$ cat src/rtl/sense_rate_controller.sv
// Sense-rate lock controller: times intervals between filtered edges, classifies
// them good/bad from filter violations, and tracks acquire/lock/loss of the sensed rate.
package clks_alot_p;
  localparam int COUNTER_WIDTH = 8;

  typedef struct packed {
    logic [COUNTER_WIDTH-1:0] max_half;
    logic [COUNTER_WIDTH-1:0] min_half;
  } half_rate_limits_s;
endpackage

module sense_rate_controller #(
  parameter int COUNTER_WIDTH = clks_alot_p::COUNTER_WIDTH,
  parameter int LOCK_COUNT    = 4,
  parameter int LOSS_COUNT    = 2
) (
  input  logic                           clk_i,
  input  logic                           rst_n_i,
  input  logic                           enable_i,
  input  logic                           cfg_valid_i,
  output logic                           cfg_ready_o,
  input  clks_alot_p::half_rate_limits_s cfg_limits_i,
  input  logic                           cfg_polarity_en_i,
  input  logic                           cfg_polarity_i,
  output clks_alot_p::half_rate_limits_s filter_limits_o,
  output logic                           filter_polarity_en_o,
  output logic                           filter_polarity_o,
  output logic [COUNTER_WIDTH-1:0]       rate_counter_o,
  input  logic                           filtered_event_i,
  input  logic                           over_violation_i,
  input  logic                           under_violation_i,
  output logic [COUNTER_WIDTH-1:0]       half_period_o,
  output logic                           half_period_valid_o,
  output logic                           locked_o,
  output logic                           lost_o,
  output logic [1:0]                     state_o
);

  // state    | meaning
  // IDLE     | disabled, everything held clear
  // ACQUIRE  | aligning, then counting consecutive good intervals
  // LOCKED   | rate tracked, counting consecutive bad intervals
  // LOST     | one-cycle loss notification, then back to ACQUIRE
  typedef enum logic [1:0] {
    ST_IDLE    = 2'd0,
    ST_ACQUIRE = 2'd1,
    ST_LOCKED  = 2'd2,
    ST_LOST    = 2'd3
  } state_e;

  localparam logic [3:0] LP_LOCK = 4'(LOCK_COUNT);
  localparam logic [3:0] LP_LOSS = 4'(LOSS_COUNT);

  state_e                         r_state, w_state_nxt;
  logic [COUNTER_WIDTH-1:0]       r_cnt, w_cnt_nxt;
  logic [3:0]                     r_good, w_good_nxt;
  logic [3:0]                     r_bad, w_bad_nxt;
  logic                           r_sticky, w_sticky_nxt;
  logic                           r_align, w_align_nxt;
  logic [COUNTER_WIDTH-1:0]       r_half;
  logic                           r_half_valid;
  clks_alot_p::half_rate_limits_s r_limits;
  logic                           r_pol_en;
  logic                           r_pol;

  logic w_cfg_ready;
  logic w_xfer;
  logic w_viol;
  logic w_close;
  logic w_good_iv;
  logic w_meas;

  assign w_cfg_ready = (r_state == ST_IDLE) || (r_state == ST_ACQUIRE);
  assign w_xfer      = cfg_valid_i && w_cfg_ready;
  assign w_viol      = over_violation_i | under_violation_i;

  always_ff @(posedge clk_i or negedge rst_n_i) begin
    if (!rst_n_i) begin
      r_state      <= ST_IDLE;
      r_cnt        <= '0;
      r_good       <= '0;
      r_bad        <= '0;
      r_sticky     <= 1'b0;
      r_align      <= 1'b1;
      r_half       <= '0;
      r_half_valid <= 1'b0;
      r_limits     <= '0;
      r_pol_en     <= 1'b0;
      r_pol        <= 1'b0;
    end else begin
      r_state      <= w_state_nxt;
      r_cnt        <= w_cnt_nxt;
      r_good       <= w_good_nxt;
      r_bad        <= w_bad_nxt;
      r_sticky     <= w_sticky_nxt;
      r_align      <= w_align_nxt;
      r_half_valid <= w_meas;
      if (w_meas) r_half <= r_cnt;
      if (w_xfer) begin
        r_limits <= cfg_limits_i;
        r_pol_en <= cfg_polarity_en_i;
        r_pol    <= cfg_polarity_i;
      end
    end
  end

  always_comb begin
    w_state_nxt  = r_state;
    w_cnt_nxt    = r_cnt;
    w_good_nxt   = r_good;
    w_bad_nxt    = r_bad;
    w_sticky_nxt = r_sticky;
    w_align_nxt  = r_align;
    w_close      = 1'b0;
    w_good_iv    = 1'b0;
    w_meas       = 1'b0;

    if (!enable_i || (r_state == ST_IDLE)) begin
      w_state_nxt  = enable_i ? ST_ACQUIRE : ST_IDLE;
      w_cnt_nxt    = '0;
      w_good_nxt   = '0;
      w_bad_nxt    = '0;
      w_sticky_nxt = 1'b0;
      w_align_nxt  = 1'b1;
    end else if (w_xfer) begin
      // new filter settings invalidate the current interval, so restart cleanly
      w_cnt_nxt    = '0;
      w_good_nxt   = '0;
      w_bad_nxt    = '0;
      w_sticky_nxt = 1'b0;
      w_align_nxt  = 1'b1;
    end else begin
      if (filtered_event_i) begin
        w_meas       = 1'b1;
        w_close      = 1'b1;
        w_good_iv    = !(r_sticky || w_viol);
        w_cnt_nxt    = '0;
        w_sticky_nxt = 1'b0;
      end else if (&r_cnt) begin
        w_close      = 1'b1;
        w_cnt_nxt    = '0;
        w_sticky_nxt = 1'b0;
      end else begin
        w_cnt_nxt    = r_cnt + 1'b1;
        w_sticky_nxt = r_sticky | w_viol;
      end

      case (r_state)
        ST_ACQUIRE: begin
          if (w_close) begin
            if (r_align && filtered_event_i) begin
              w_align_nxt = 1'b0;
            end else if (w_good_iv) begin
              w_good_nxt = r_good + 1'b1;
              if (w_good_nxt == LP_LOCK) begin
                w_state_nxt = ST_LOCKED;
                w_bad_nxt   = '0;
              end
            end else begin
              w_good_nxt = '0;
            end
          end
        end
        ST_LOCKED: begin
          if (w_close) begin
            if (w_good_iv) begin
              w_bad_nxt = '0;
            end else begin
              w_bad_nxt = r_bad + 1'b1;
              if (w_bad_nxt == LP_LOSS) w_state_nxt = ST_LOST;
            end
          end
        end
        ST_LOST: begin
          w_state_nxt = ST_ACQUIRE;
          w_good_nxt  = '0;
          w_bad_nxt   = '0;
          w_align_nxt = 1'b1;
        end
        default: ;
      endcase
    end
  end

  assign cfg_ready_o          = w_cfg_ready;
  assign filter_limits_o      = r_limits;
  assign filter_polarity_en_o = r_pol_en;
  assign filter_polarity_o    = r_pol;
  assign rate_counter_o       = r_cnt;
  assign half_period_o        = r_half;
  assign half_period_valid_o  = r_half_valid;
  assign locked_o             = (r_state == ST_LOCKED);
  assign lost_o               = (r_state == ST_LOST);
  assign state_o              = r_state;

endmodule
$ cat config.mk
export PLATFORM = asap7
export DESIGN_NAME = sense_rate_controller
export DESIGN_NICKNAME = d
export VERILOG_FILES = /design/src/rtl/sense_rate_controller.sv
export SDC_FILE = /design/constraint.sdc
export NUM_CORES = 1
export LEC_CHECK = 0
export BUFFER_PORTS_ARGS = -buffer_cell BUFx2_ASAP7_75t_R
export CAP_MARGIN = 10
export CORE_ASPECT_RATIO = 2
export CORE_MARGIN = 1
export CORE_UTILIZATION = 35
export CORNER = WC
export CTS_BUF_LIST = BUFx4_ASAP7_75t_R
export CTS_CLUSTER_DIAMETER = 50
export DETAILED_ROUTE_END_ITERATION = 12
export GPL_TIMING_DRIVEN = 0
export SETUP_SLACK_MARGIN = 2.0
export SYNTH_ARGS = -nofsm -noshare
export SYNTH_HDL_FRONTEND = slang
export SYNTH_SLANG_ARGS = --single-unit
$ cat constraint.sdc
# times in ps, capacitances in fF
create_clock -name clk_i -period 488 [get_ports clk_i]
set_input_delay 24.4 -clock clk_i [delete_from_list [all_inputs] [get_ports clk_i]]
set_output_delay 24.4 -clock clk_i [all_outputs]
set_load 0.5 [all_outputs]
# Word level (Yosys, flattened, before mapping)
# Index checks and enable logic that the tools add are counted.
# op_classes
n_eq_ne	19
n_addsub	3
n_mux	49
n_reduce_logical	16
bitwise_logic	2
# op_table
operator	n
$mux 4	13
$mux 8	4
$mux 1	19
$mux 2	9
$ne 4x2->1 const B	4
$ne 3x1->1 const B	5
$pmux 4 s3	1
$reduce_and 9->1	1
$add 4x1->4 const B	2
$add 8x1->8 const B	1
$pmux 4 s2	1
$reduce_and 8->1	1
$reduce_bool 4->1	2
$ne 3x3->1 const B	2
$pmux 2 s3	1
$reduce_and 3->1	2
$reduce_and 6->1	1
$reduce_bool 5->1	1
$eq 2x2->1 const B	2
$eq 4x2->1 const B	1
$eq 4x3->1 const B	1
$ne 4x1->1 const B	1
$ne 4x4->1 const B	1
$logic_or 1x1->1	3
other kinds (7)	10
# totals
register_bits	47
inputBits	25
word_cells	101
output_inout_bits	40

# Depth between registers and ports, before layout
# Gate-level depths: netlist of the first run.
# depth
depth_word	12
mapped_depth	7

# Worst setup path after synthesis of the first run
# No wires, ideal clock.
# synth_timing
kind	register to register
start	register r_cnt[0] (netlist: rate_counter_o[0])
end	register r_good[3]
path_slack_ps	79.7
required_time_ps	452.6
stages_incl_launch_ff	6
synth_period_minus_slack_ps	408.3
n_path_buf	0
arrival_time_ps	372.9
setup_time_ps	35.4
path_cell_list	DFFASRHQNx1 > OR4x2 > OA31x2 > NAND2x2 > AND5x1 > AO221x2
# synth_via
elab_chain_cells	7
# synth_rtl
item	line_no	rtl
from (decl)	55	logic [COUNTER_WIDTH-1:0] r_cnt, w_cnt_nxt;
from (signal assigned)	92	r_cnt <= w_cnt_nxt;
$reduce_and 8->1	139	end else if (&r_cnt) begin
$mux 1	139	
$mux 1	133	if (filtered_event_i) begin
$mux 1	125	end else if (w_xfer) begin
$mux 1	118	if (!enable_i || (r_state == ST_IDLE)) begin
$ne 4x2->1 (no source line)	-	
$reduce_and 3->1 (no source line)	-	
to (signal assigned)	93	r_good <= w_good_nxt;
to (decl)	56	logic [3:0] r_good, w_good_nxt;
# No other way between the ends. The select of a mux whose other input is x is not followed.
# A chain may end at the register's enable or synchronous reset.

# Worst setup path in the final report of the first run
# Same ends and word-level chain as after synthesis.

==> results.yml, run 1 <==
place:
  place.detailed.instances: 461
  cell_area_after_placement_um2: 44.6
  detailedPlacementHpwl_um: 521
  setup_slack_placement_ps: 58.5
  portBuffers: 63
  gp_congestion: 0.537
yosys:
  yosys_warnings: 1
  leading_post_synthesis_cells_by_instance_count: "INVx1_ASAP7_75t_R (49), DFFASRHQNx1_ASAP7_75t_R (47), AO21x1_ASAP7_75t_R (23)"
  synth_largest_type_area_fraction: 0.509
  post_synth_main_area_contributors: "DFFASRHQNx1_ASAP7_75t_R (51%), INVx1_ASAP7_75t_R (6.1%), AO21x1_ASAP7_75t_R (5.7%), NOR2x1_ASAP7_75t_R (5.5%), OA21x2_ASAP7_75t_R (3.8%)"
  synthAdderAreaFrac: 0
  mean_cell_area_of_the_mapped_netlist_um2: 0.141
  synth.yosys.seq_area_share: 0.509
  post_synth_xor_area_fraction: 0.0183
  synth_compound_area_frac: 0.150
  synth_comb_area_leader: "simple AND/OR/NAND/NOR gates"
  netlist-cell-type-count: 35
  synth.cell_area_um2: 35.0
  ys_seq_elements: 47
  synth.most_common_cell: "INVx1_ASAP7_75t_R"
  syn-instance-count: 248
  synth_top_flop_cell: "DFFASRHQNx1_ASAP7_75t_R"
  synth_top_cell_by_area: "DFFASRHQNx1_ASAP7_75t_R"
  post_synth_and_or_nand_nor_area_fraction: 0.232
  postSynth.asyncResetShare: 1.00
global_routing:
  grt-ovfl-total: 0
  grt_util_all_layers: 0.0615
  maximum_number_of_pins_on_one_net_before_global_route_repair: 48
  grt_pass1_vias: 2651
  grt_pass1_wl_mm: 1.19
die:
  io_pins: 65
  die-width_um: 9.07
  die_area_um2: 146
  die_height_um: 16.1
  placementRows: 52
  floorplan.initialDensity: 0.355
  design.core.area_um2: 98.6
timing:
  final_hold_slack_ps: 5.42
  rsz0062_at_grt: "no"
  min_period_ps: 430
  fin_skew_ps: 5.79
  tightestPinTransition_ps: 132
  slew_headroom: 0.588
  setup_ws_ps: 58.1
  fmax_mhz: 2330
  finalHoldViolations: 0
  layout_worst_path_cycle_share: 0.881
  final_max_slew_viol_count: 0
  setup_violations: 0
  final.setup.tns_ps: 0
clocking:
  tritoncts.num_buffers: 5
  cts-root-to-sink-buffers: 2
  tritoncts: "done"
  cts-htree-levels: 2
  clockRootBuffer: "BUFx4_ASAP7_75t_R"
  clk_transition_reported_paths_ps: 39
  cts.sinks: 47
  insertion_delay_ps: 83
critical_path:
  cp_data_arrival_time_ps: 486
  timing.setup.critical_path_class: "flop to flop"
  crit_required_ps: 544
  worst-path-max-fanout: 7
  critical_path.startpoint_type: "flop"
  timing.critical_path.to_type: "flop"
drt:
  detail-route-antenna-nets: 0
  number_of_vias_after_detailed_routing: 2711
  drt_pass1_iterations: 4
  remaining_drc_errors: 0
  wl_m2_um: 266
  m3_wirelength_um: 355
  post_drt_wl_per_cell_um: 1.38
  drt_iter0_markers: 56
  routed_via_count_divided_by_cell_count: 5.28
  m4_length_um: 51
  detail_route.wirelength_um: 710
cells_and_area:
  final_core_utilization: 0.496
  antenna_cells: 0
  drive_gt1_frac: 0.421
  postLayoutCellArea_um2: 48.9
  n_fill_cell: 525
  finish.net_count: 433
  area.sequential_um2: 17.8
  multi_input_comb_area_um2: 14.0
  layout.cells.non_filler: 513
  p_r_area_growth_vs_syn_pct: 39.6
pwr:
  design_power_total_mw: 0.198
  cellPowerDensity_mw_per_mm2: 4060
  leakagePower_nw: 485
  ir_worst_vdd_uv: 1550
run_status:
  run_status: "completed"
worst_hold_path:
  worst_hold_path_type: "primary input to flop"
flow_run:
  max-cap-violations: 0
## area by class of cell
class / instances / area share
buffer: 8 / 0.0170
tie: 47 / 0.0421
multi-input combinational: 141 / 0.287
inverter: 51 / 0.0471
tap: 104 / 0.0621
sequential: 47 / 0.365
clock buffer: 6 / 0.0125
timing repair buffer: 107 / 0.165
clock inverter: 2 / 0.00298
## placed cells by master (no fill, tap or decap), types with 11 or more instances in the layout
| cell type | Yosys | layout |
|---|---|---|
| BUFx2_ASAP7_75t_R | 3 | 108 |
| TIEHIx1_ASAP7_75t_R | 1 | 47 |
| AO21x1_ASAP7_75t_R | 23 | 23 |
| AND2x2_ASAP7_75t_R | 11 | 11 |
| DFFASRHQNx1_ASAP7_75t_R | 47 | 47 |
| OA21x2_ASAP7_75t_R | 13 | 13 |
| AND3x1_ASAP7_75t_R | 13 | 13 |
| NOR2x1_ASAP7_75t_R | 22 | 22 |
| NAND2x1_ASAP7_75t_R | 13 | 13 |
| INVx1_ASAP7_75t_R | 49 | 49 |
## critical path, cell delays in order, from the launching register on
cell and delay [ps]:
DFFASRHQNx1_ASAP7_75t_R 127, OR4x2_ASAP7_75t_R 98, OA31x2_ASAP7_75t_R 51, NAND2x2_ASAP7_75t_R 32, AND5x1_ASAP7_75t_R 62, AO221x2_ASAP7_75t_R 32
## what timing repair did
item / CTS / global route
hold endpoints to repair: 23 / 19
hold buffers: 39 / 4
resized for setup: 0 / 0
setup buffers: 0 / 0
## path summary, 6_finish.rpt
| check | from | to | slack (ps) | cells past startpoint |
|---|---|---|---|---|
| min in group asynchronous | rst_n_i | half_period_valid_o$_DFF_PN0_ | 21 | 5 |
| max in group asynchronous | rst_n_i | r_align$_DFFE_PN1P_ | 363 | 5 |
| setup / recovery | rate_counter_o[0]$_DFF_PN0_ | r_good[3]$_DFFE_PN0P_ | 58 | 5 |
| hold reg to reg | filter_limits_o[0]$_DFFE_PN0P_ | filter_limits_o[0]$_DFFE_PN0P_ | 105 | 2 |
| setup reg to reg | rate_counter_o[0]$_DFF_PN0_ | r_good[3]$_DFFE_PN0P_ | 58 | 5 |
| hold / removal | cfg_limits_i[0] | filter_limits_o[0]$_DFFE_PN0P_ | 5 | 3 |
## flip-flops by register name, summed over array words and instances, names as in the netlist
name                  count
filter_limits_o          16
filter_polarity_en_o      1
filter_polarity_o         1
half_period_o             8
half_period_valid_o       1
r_align                   1
r_bad                     4
r_good                    4
r_sticky                  1
rate_counter_o            8
state_o                   2
## metal layers
| metal | up-vias | GRT usage | share of wire |
|---|---|---|---|
| M7 | - | 0 | 0 |
| M2 | 1487 | 0.132 | 0.37 |
| M4 | 38 | 0.0175 | 0.072 |
| M5 | 0 | 0.0242 | 0.051 |
| M3 | 117 | 0.127 | 0.50 |
| M1 | 1069 | - | - |
| M6 | 0 | 0 | 0 |
## where the power goes
part	leakage, nW	internal, mW	switching, mW	total [mW]
Clock	12.0	0.0187	0.0279	0.0467
Combinational	371	0.0345	0.0281	0.0630
Sequential	103	0.0819	0.00647	0.0885
## cells by family (layout without fill, tap and decap cells)
logic type             count (synthesis)  count (layout)
AO/OA/AOI/OAI                         50              50
XOR/XNOR                               4               4
buffers and inverters                 59             174
flip-flops                            47              47
other                                  1              47
AND/OR/NAND/NOR                       87              87
No activity file was read; power rests on OpenSTA's default activity.
==> inputs of run 2 (changes only) <==
--- a/config.mk
+++ b/config.mk
@@ -8,7 +8,7 @@
 export BUFFER_PORTS_ARGS = -buffer_cell BUFx2_ASAP7_75t_R
 export CAP_MARGIN = 10
 export CORE_ASPECT_RATIO = 2
-export CORE_MARGIN = 1
+export CORE_MARGIN = 1.5
 export CORE_UTILIZATION = 35
 export CORNER = WC
 export CTS_BUF_LIST = BUFx4_ASAP7_75t_R
==> run 2 against run 1 <==
  * Largest cell class unchanged
  * Via count decreased by 0.66%
  * Fmax about the same
  * Flip-flop and latch count is the same
  * Count of clock-buffer cells in the layout did not move
  * Combinational power rose by 1%
  * Core utilization increased by 1.0 points
  * Worst hold slack lost 3.2 ps
  * Sequential power hardly changed
  * Sequential share of layout area is essentially flat
  * Clock skew is 0.61 ps lower
  * Die area rose by 18%
  * Setup slack lost 0.21 ps
==> results.yml, run 2 (synthesis results as in run 1) <==
timing:
  fin_skew_ps: 5.18
  finalHoldViolations: 0
  tightestPinTransition_ps: 90.0
  slew_headroom: 0.719
  layout_worst_path_cycle_share: 0.881
  min_period_ps: 430
  final_max_slew_viol_count: 0
  final.setup.tns_ps: 0
  fmax_mhz: 2330
  setup_violations: 0
  setup_ws_ps: 57.9
  rsz0062_at_grt: "no"
clocking:
  cts-htree-levels: 2
  cts_hold_buffers: 42
  tritoncts.num_buffers: 5
  insertion_delay_ps: 83
  clockRootBuffer: "BUFx4_ASAP7_75t_R"
  cts.sinks: 47
  tritoncts: "done"
  cts-resized-gates: 0
  clk_transition_reported_paths_ps: 41
  cts-root-to-sink-buffers: 2
  postCtsSetupBuffers: 0
place:
  setup_slack_placement_ps: 61.3
  portBuffers: 63
  gp_congestion: 0.508
  detailedPlacementHpwl_um: 597
drt:
  detail-route-antenna-nets: 0
  drt_iter0_markers: 37
  drt_pass1_iterations: 2
  routed_via_count_divided_by_cell_count: 5.27
  post_drt_wl_per_cell_um: 1.54
  detail_route.wirelength_um: 785
  number_of_vias_after_detailed_routing: 2693
  remaining_drc_errors: 0
pwr:
  ir_worst_vdd_uv: 1570
  design_power_total_mw: 0.199
  leakagePower_nw: 488
  cellPowerDensity_mw_per_mm2: 4070
die:
  floorplan.initialDensity: 0.362
  die-width_um: 10.1
  io_pins: 65
  design.core.area_um2: 96.7
  die_area_um2: 173
  die_height_um: 17.1
  placementRows: 51
cells_and_area:
  layout.cells.most_common_list: "BUFx2_ASAP7_75t_R (108), INVx1_ASAP7_75t_R (49), DFFASRHQNx1_ASAP7_75t_R (47), TIEHIx1_ASAP7_75t_R (47), AO21x1_ASAP7_75t_R (23)"
  finish.net_count: 433
  drive_gt1_frac: 0.421
  final_core_utilization: 0.506
  p_r_area_growth_vs_syn_pct: 39.8
  largest_register_ffs: 16
  antenna_cells: 0
  final_common_cell: "BUFx2_ASAP7_75t_R"
critical_path:
  cell_type_group_with_the_largest_total_delay_on_the_critical_path: "simple AND/OR/NAND/NOR gates"
  critical_path.startpoint_type: "flop"
  crit_chain: "OR4x2 -> OA31x2 -> NAND2x2 -> AND3x1 -> AO22x2"
  timing.critical_path.buf_inv: 0
  crit_required_ps: 545
  slowest_stage: "DFFASRHQNx1_ASAP7_75t_R"
  slowest_delay_ps: 129
  timing.critical_path.to_type: "flop"
  worst-path-max-fanout: 7
  cp_data_arrival_time_ps: 487
  timing.setup.critical_path_class: "flop to flop"
global_routing:
  grt_pass1_wl_mm: 1.28
  grt-ovfl-total: 0
  grt_pass1_vias: 2715
  maximum_number_of_pins_on_one_net_before_global_route_repair: 21
  grt_util_all_layers: 0.0574
run_status:
  run_status: "completed"
worst_hold_path:
  worst_hold_path_type: "primary input to async pin"
flow_run:
  max-cap-violations: 0
==> run 2: cell types whose count changed in the layout (fill, tap and decap cells not counted) <==
| cell | change |
|---|---|
| BUFx16f_ASAP7_75t_R | -1 |
| BUFx12f_ASAP7_75t_R | +2 |
| BUFx3_ASAP7_75t_R | -1 |
==> run 2: final timing paths <==
check	end	from	slack (ps)	cells after the start
max reg2reg	r_good[1]$_DFFE_PN0P_	rate_counter_o[0]$_DFF_PN0_	58	5
max in group asynchronous	r_align$_DFFE_PN1P_	rst_n_i	416	4
max	r_good[1]$_DFFE_PN0P_	rate_counter_o[0]$_DFF_PN0_	58	5
min in group clk_i	filter_limits_o[0]$_DFFE_PN0P_	cfg_limits_i[0]	5	3
min reg2reg	half_period_o[0]$_DFFE_PN0P_	half_period_o[0]$_DFFE_PN0P_	105	2
min	half_period_o[4]$_DFFE_PN0P_	rst_n_i	2	4
==> run 2: layer usage <==
metal  share of wire  vias to the layer above  wire, um  track usage
M7                 0                        -         0            0
M1                 -                     1069         -            -
M3              0.57                      132       444        0.136
M4             0.057                       58        45       0.0140
M2              0.32                     1434       248       0.0982
M5             0.059                        0        46       0.0263
M6                 0                        0         0            0
==> run 2: cell type report <==
type                    count  area, um2
clock inverters             2      0.146
plain buffers               8      0.831
flip-flops and latches     47       17.8
inverters                  51       2.30
clock buffers               6      0.612
well taps                 102       2.97
fillers                   557       47.7
tie cells                  47       2.06
repair buffers            107       8.18
multi-input cells         141       14.0
==> run 2: tightest hold or removal path: stages <==
cell and delay, ps:
BUFx2_ASAP7_75t_R 19, BUFx2_ASAP7_75t_R 22, BUFx2_ASAP7_75t_R 30, BUFx12f_ASAP7_75t_R 32
==> run 2: report_power, final <==
part           leakage (nW)  internal [mW]  total (mW)  switching [mW]
registers               103         0.0819      0.0884         0.00632
logic                   374         0.0347      0.0636          0.0285
clock network          12.0         0.0187      0.0473          0.0285
total                   488          0.135       0.199          0.0634
==> run 2: through the flow <==
| stage | area (um2) | hold WS [ps] | std cells |
|---|---|---|---|
| 6_report | 48.9 | 2.19 | 511 |
| 2_1_floorplan | 37.0 | -18.4 | 294 |
| 5_1_grt | 48.9 | 1.53 | 511 |
| 3_5_place_dp | 45.1 | 38.8 | 461 |
| 3_3_place_gp | 44.6 | 55.4 | 459 |
| 4_1_cts | 48.9 | 1.07 | 511 |
==> inputs of run 3 (changes only) <==
--- a/config.mk
+++ b/config.mk
@@ -8,7 +8,7 @@
 export BUFFER_PORTS_ARGS = -buffer_cell BUFx2_ASAP7_75t_R
 export CAP_MARGIN = 10
 export CORE_ASPECT_RATIO = 2
-export CORE_MARGIN = 1.5
+export CORE_MARGIN = 2
 export CORE_UTILIZATION = 35
 export CORNER = WC
 export CTS_BUF_LIST = BUFx4_ASAP7_75t_R
==> run 3 against run 2 <==
  * Clock power about the same
  * Flip-flop and latch count unchanged
  * Core utilization increased by 0.26 points
  * Worst hold slack improved by 3.3 ps
  * Design area decreased by 0.27%
  * Critical endpoint is now r_good[0]$_DFFE_PN0P_
  * Largest power group unchanged
==> results.yml, run 3 (synthesis results as in run 1) <==
clocking:
  postCtsSetupBuffers: 0
  clk_transition_reported_paths_ps: 42
  cts-root-to-sink-buffers: 2
  cts.sinks: 47
  cts-htree-levels: 2
  tritoncts.num_buffers: 5
  insertion_delay_ps: 84
  clockRootBuffer: "BUFx4_ASAP7_75t_R"
  tritoncts: "done"
drt:
  detail_route.wirelength_um: 820
  m4_length_um: 41
  post_drt_wl_per_cell_um: 1.61
  drt_iter0_markers: 41
  m3_wirelength_um: 455
  wl_m2_um: 265
  remaining_drc_errors: 0
  detail-route-antenna-nets: 0
  number_of_vias_after_detailed_routing: 2666
  routed_via_count_divided_by_cell_count: 5.23
  drt_pass1_iterations: 2
die:
  io_pins: 65
  die_height_um: 18.1
  die-width_um: 11.1
  die_area_um2: 201
  design.core.area_um2: 95.9
  floorplan.initialDensity: 0.365
  placementRows: 51
timing:
  min_period_ps: 434
  final_max_slew_viol_count: 0
  rsz0062_at_grt: "no"
  layout_worst_path_cycle_share: 0.889
  tightestPinTransition_ps: 91.0
  fmax_mhz: 2300
  final.setup.tns_ps: 0
  fin_skew_ps: 5.73
  setup_violations: 0
  finalHoldViolations: 0
  slew_headroom: 0.716
cells_and_area:
  p_r_area_growth_vs_syn_pct: 39.4
  postLayoutCellArea_um2: 48.8
  antenna_cells: 0
  largest_register_ffs: 16
  n_fill_cell: 558
  final_common_cell: "BUFx2_ASAP7_75t_R"
  drive_gt1_frac: 0.419
  layout.cells.most_common_list: "BUFx2_ASAP7_75t_R (107), INVx1_ASAP7_75t_R (49), DFFASRHQNx1_ASAP7_75t_R (47), TIEHIx1_ASAP7_75t_R (47), AO21x1_ASAP7_75t_R (23)"
  finish.net_count: 432
global_routing:
  maximum_number_of_pins_on_one_net_before_global_route_repair: 21
  grt_pass1_vias: 2684
  grt_util_all_layers: 0.0505
  grt_pass1_wl_mm: 1.31
  grt-ovfl-total: 0
place:
  portBuffers: 63
  detailedPlacementHpwl_um: 650
  gp_congestion: 0.529
  cell_area_after_placement_um2: 45.1
critical_path:
  critical_path.startpoint_type: "flop"
  cp_data_arrival_time_ps: 490
  crit_chain: "OR4x2 -> OA31x2 -> NAND2x2 -> AND3x1 -> AO21x2"
  cell_type_group_with_the_largest_total_delay_on_the_critical_path: "simple AND/OR/NAND/NOR gates"
  slowest_delay_ps: 130
  slowest_stage: "DFFASRHQNx1_ASAP7_75t_R"
  timing.setup.critical_path_class: "flop to flop"
  crit_required_ps: 544
  timing.critical_path.to_type: "flop"
  worst-path-max-fanout: 7
  timing.critical_path.buf_inv: 0
run_status:
  run_status: "completed"
pwr:
  ir_worst_vdd_uv: 1230
  cellPowerDensity_mw_per_mm2: 4080
  leakagePower_nw: 486
flow_run:
  max-cap-violations: 0
worst_hold_path:
  worst_hold_path_type: "primary input to flop"
run 3: cell types whose count changed in the layout (fill, tap and decap cells not counted), sizes merged:
cell and change:
INV +1, BUF -2
run 3: worst register-to-register path, stage delays in order, from the launching register on:
cell	delay, ps
DFFASRHQNx1_ASAP7_75t_R	130
OR4x2_ASAP7_75t_R	99
OA31x2_ASAP7_75t_R	52
NAND2x2_ASAP7_75t_R	33
AND3x1_ASAP7_75t_R	55
AO21x2_ASAP7_75t_R	37
run 3: path summary, 6_finish.rpt:
check                                             startpoint                              to  slack, ps  depth (start not counted)
worst max-delay path             rate_counter_o[0]$_DFF_PN0_           r_good[0]$_DFFE_PN0P_         54                          5
worst min-delay path                         cfg_limits_i[0]  filter_limits_o[0]$_DFFE_PN0P_          5                          3
worst max register to register   rate_counter_o[0]$_DFF_PN0_           r_good[0]$_DFFE_PN0P_         54                          5
worst min register to register  half_period_o[3]$_DFFE_PN0P_    half_period_o[3]$_DFFE_PN0P_        105                          2
max in group asynchronous                            rst_n_i             r_align$_DFFE_PN1P_        401                          4
min in group asynchronous                            rst_n_i     rate_counter_o[4]$_DFF_PN0_          9                          4
run 3: what timing repair did:
item	4_1_cts	5_1_grt
gates resized for setup	0	0
hold buffers	41	0
endpoints found under the hold margin	35	0
run 3: area by class of cell:
class,instances,area (um2),share of cell area
flip-flops and latches,47,17.8,0.365
multi-input cells,141,14.0,0.287
repair buffers,106,8.05,0.165
well taps,102,2.97,0.0610
inverters,51,2.30,0.0472
tie cells,47,2.06,0.0421
plain buffers,8,0.831,0.0170
clock buffers,5,0.510,0.0105
clock inverters,3,0.248,0.00508
run 3: layer usage:
| layer | share of wire | global-route usage |
|---|---|---|
| M7 | 0 | 0 |
| M6 | 0 | 0 |
| M5 | 0.071 | 0.0231 |
| M4 | 0.050 | 0.0146 |
| M3 | 0.55 | 0.120 |
| M2 | 0.32 | 0.0845 |
run 3: metrics by stage:
step / total power, mW / utilization / setup slack [ps] / cells / hold slack [ps]
2_1_floorplan: 0.126 / - / 79.7 / 294 / -18.4
3_3_place_gp: 0.149 / 0.465 / 61.8 / 459 / 55.9
3_5_place_dp: 0.151 / 0.470 / 60.0 / 461 / 45.9
4_1_cts: 0.202 / 0.509 / 55.6 / 510 / 2.39
5_1_grt: 0.208 / 0.509 / 42.4 / 510 / 3.38
6_report: 0.199 / 0.509 / 54.1 / 510 / 5.44
run 3: where the power goes:
part           internal (mW)  switching (mW)
sequential            0.0819         0.00642
clock                 0.0169          0.0303
combinational         0.0346          0.0286
total                  0.133          0.0653
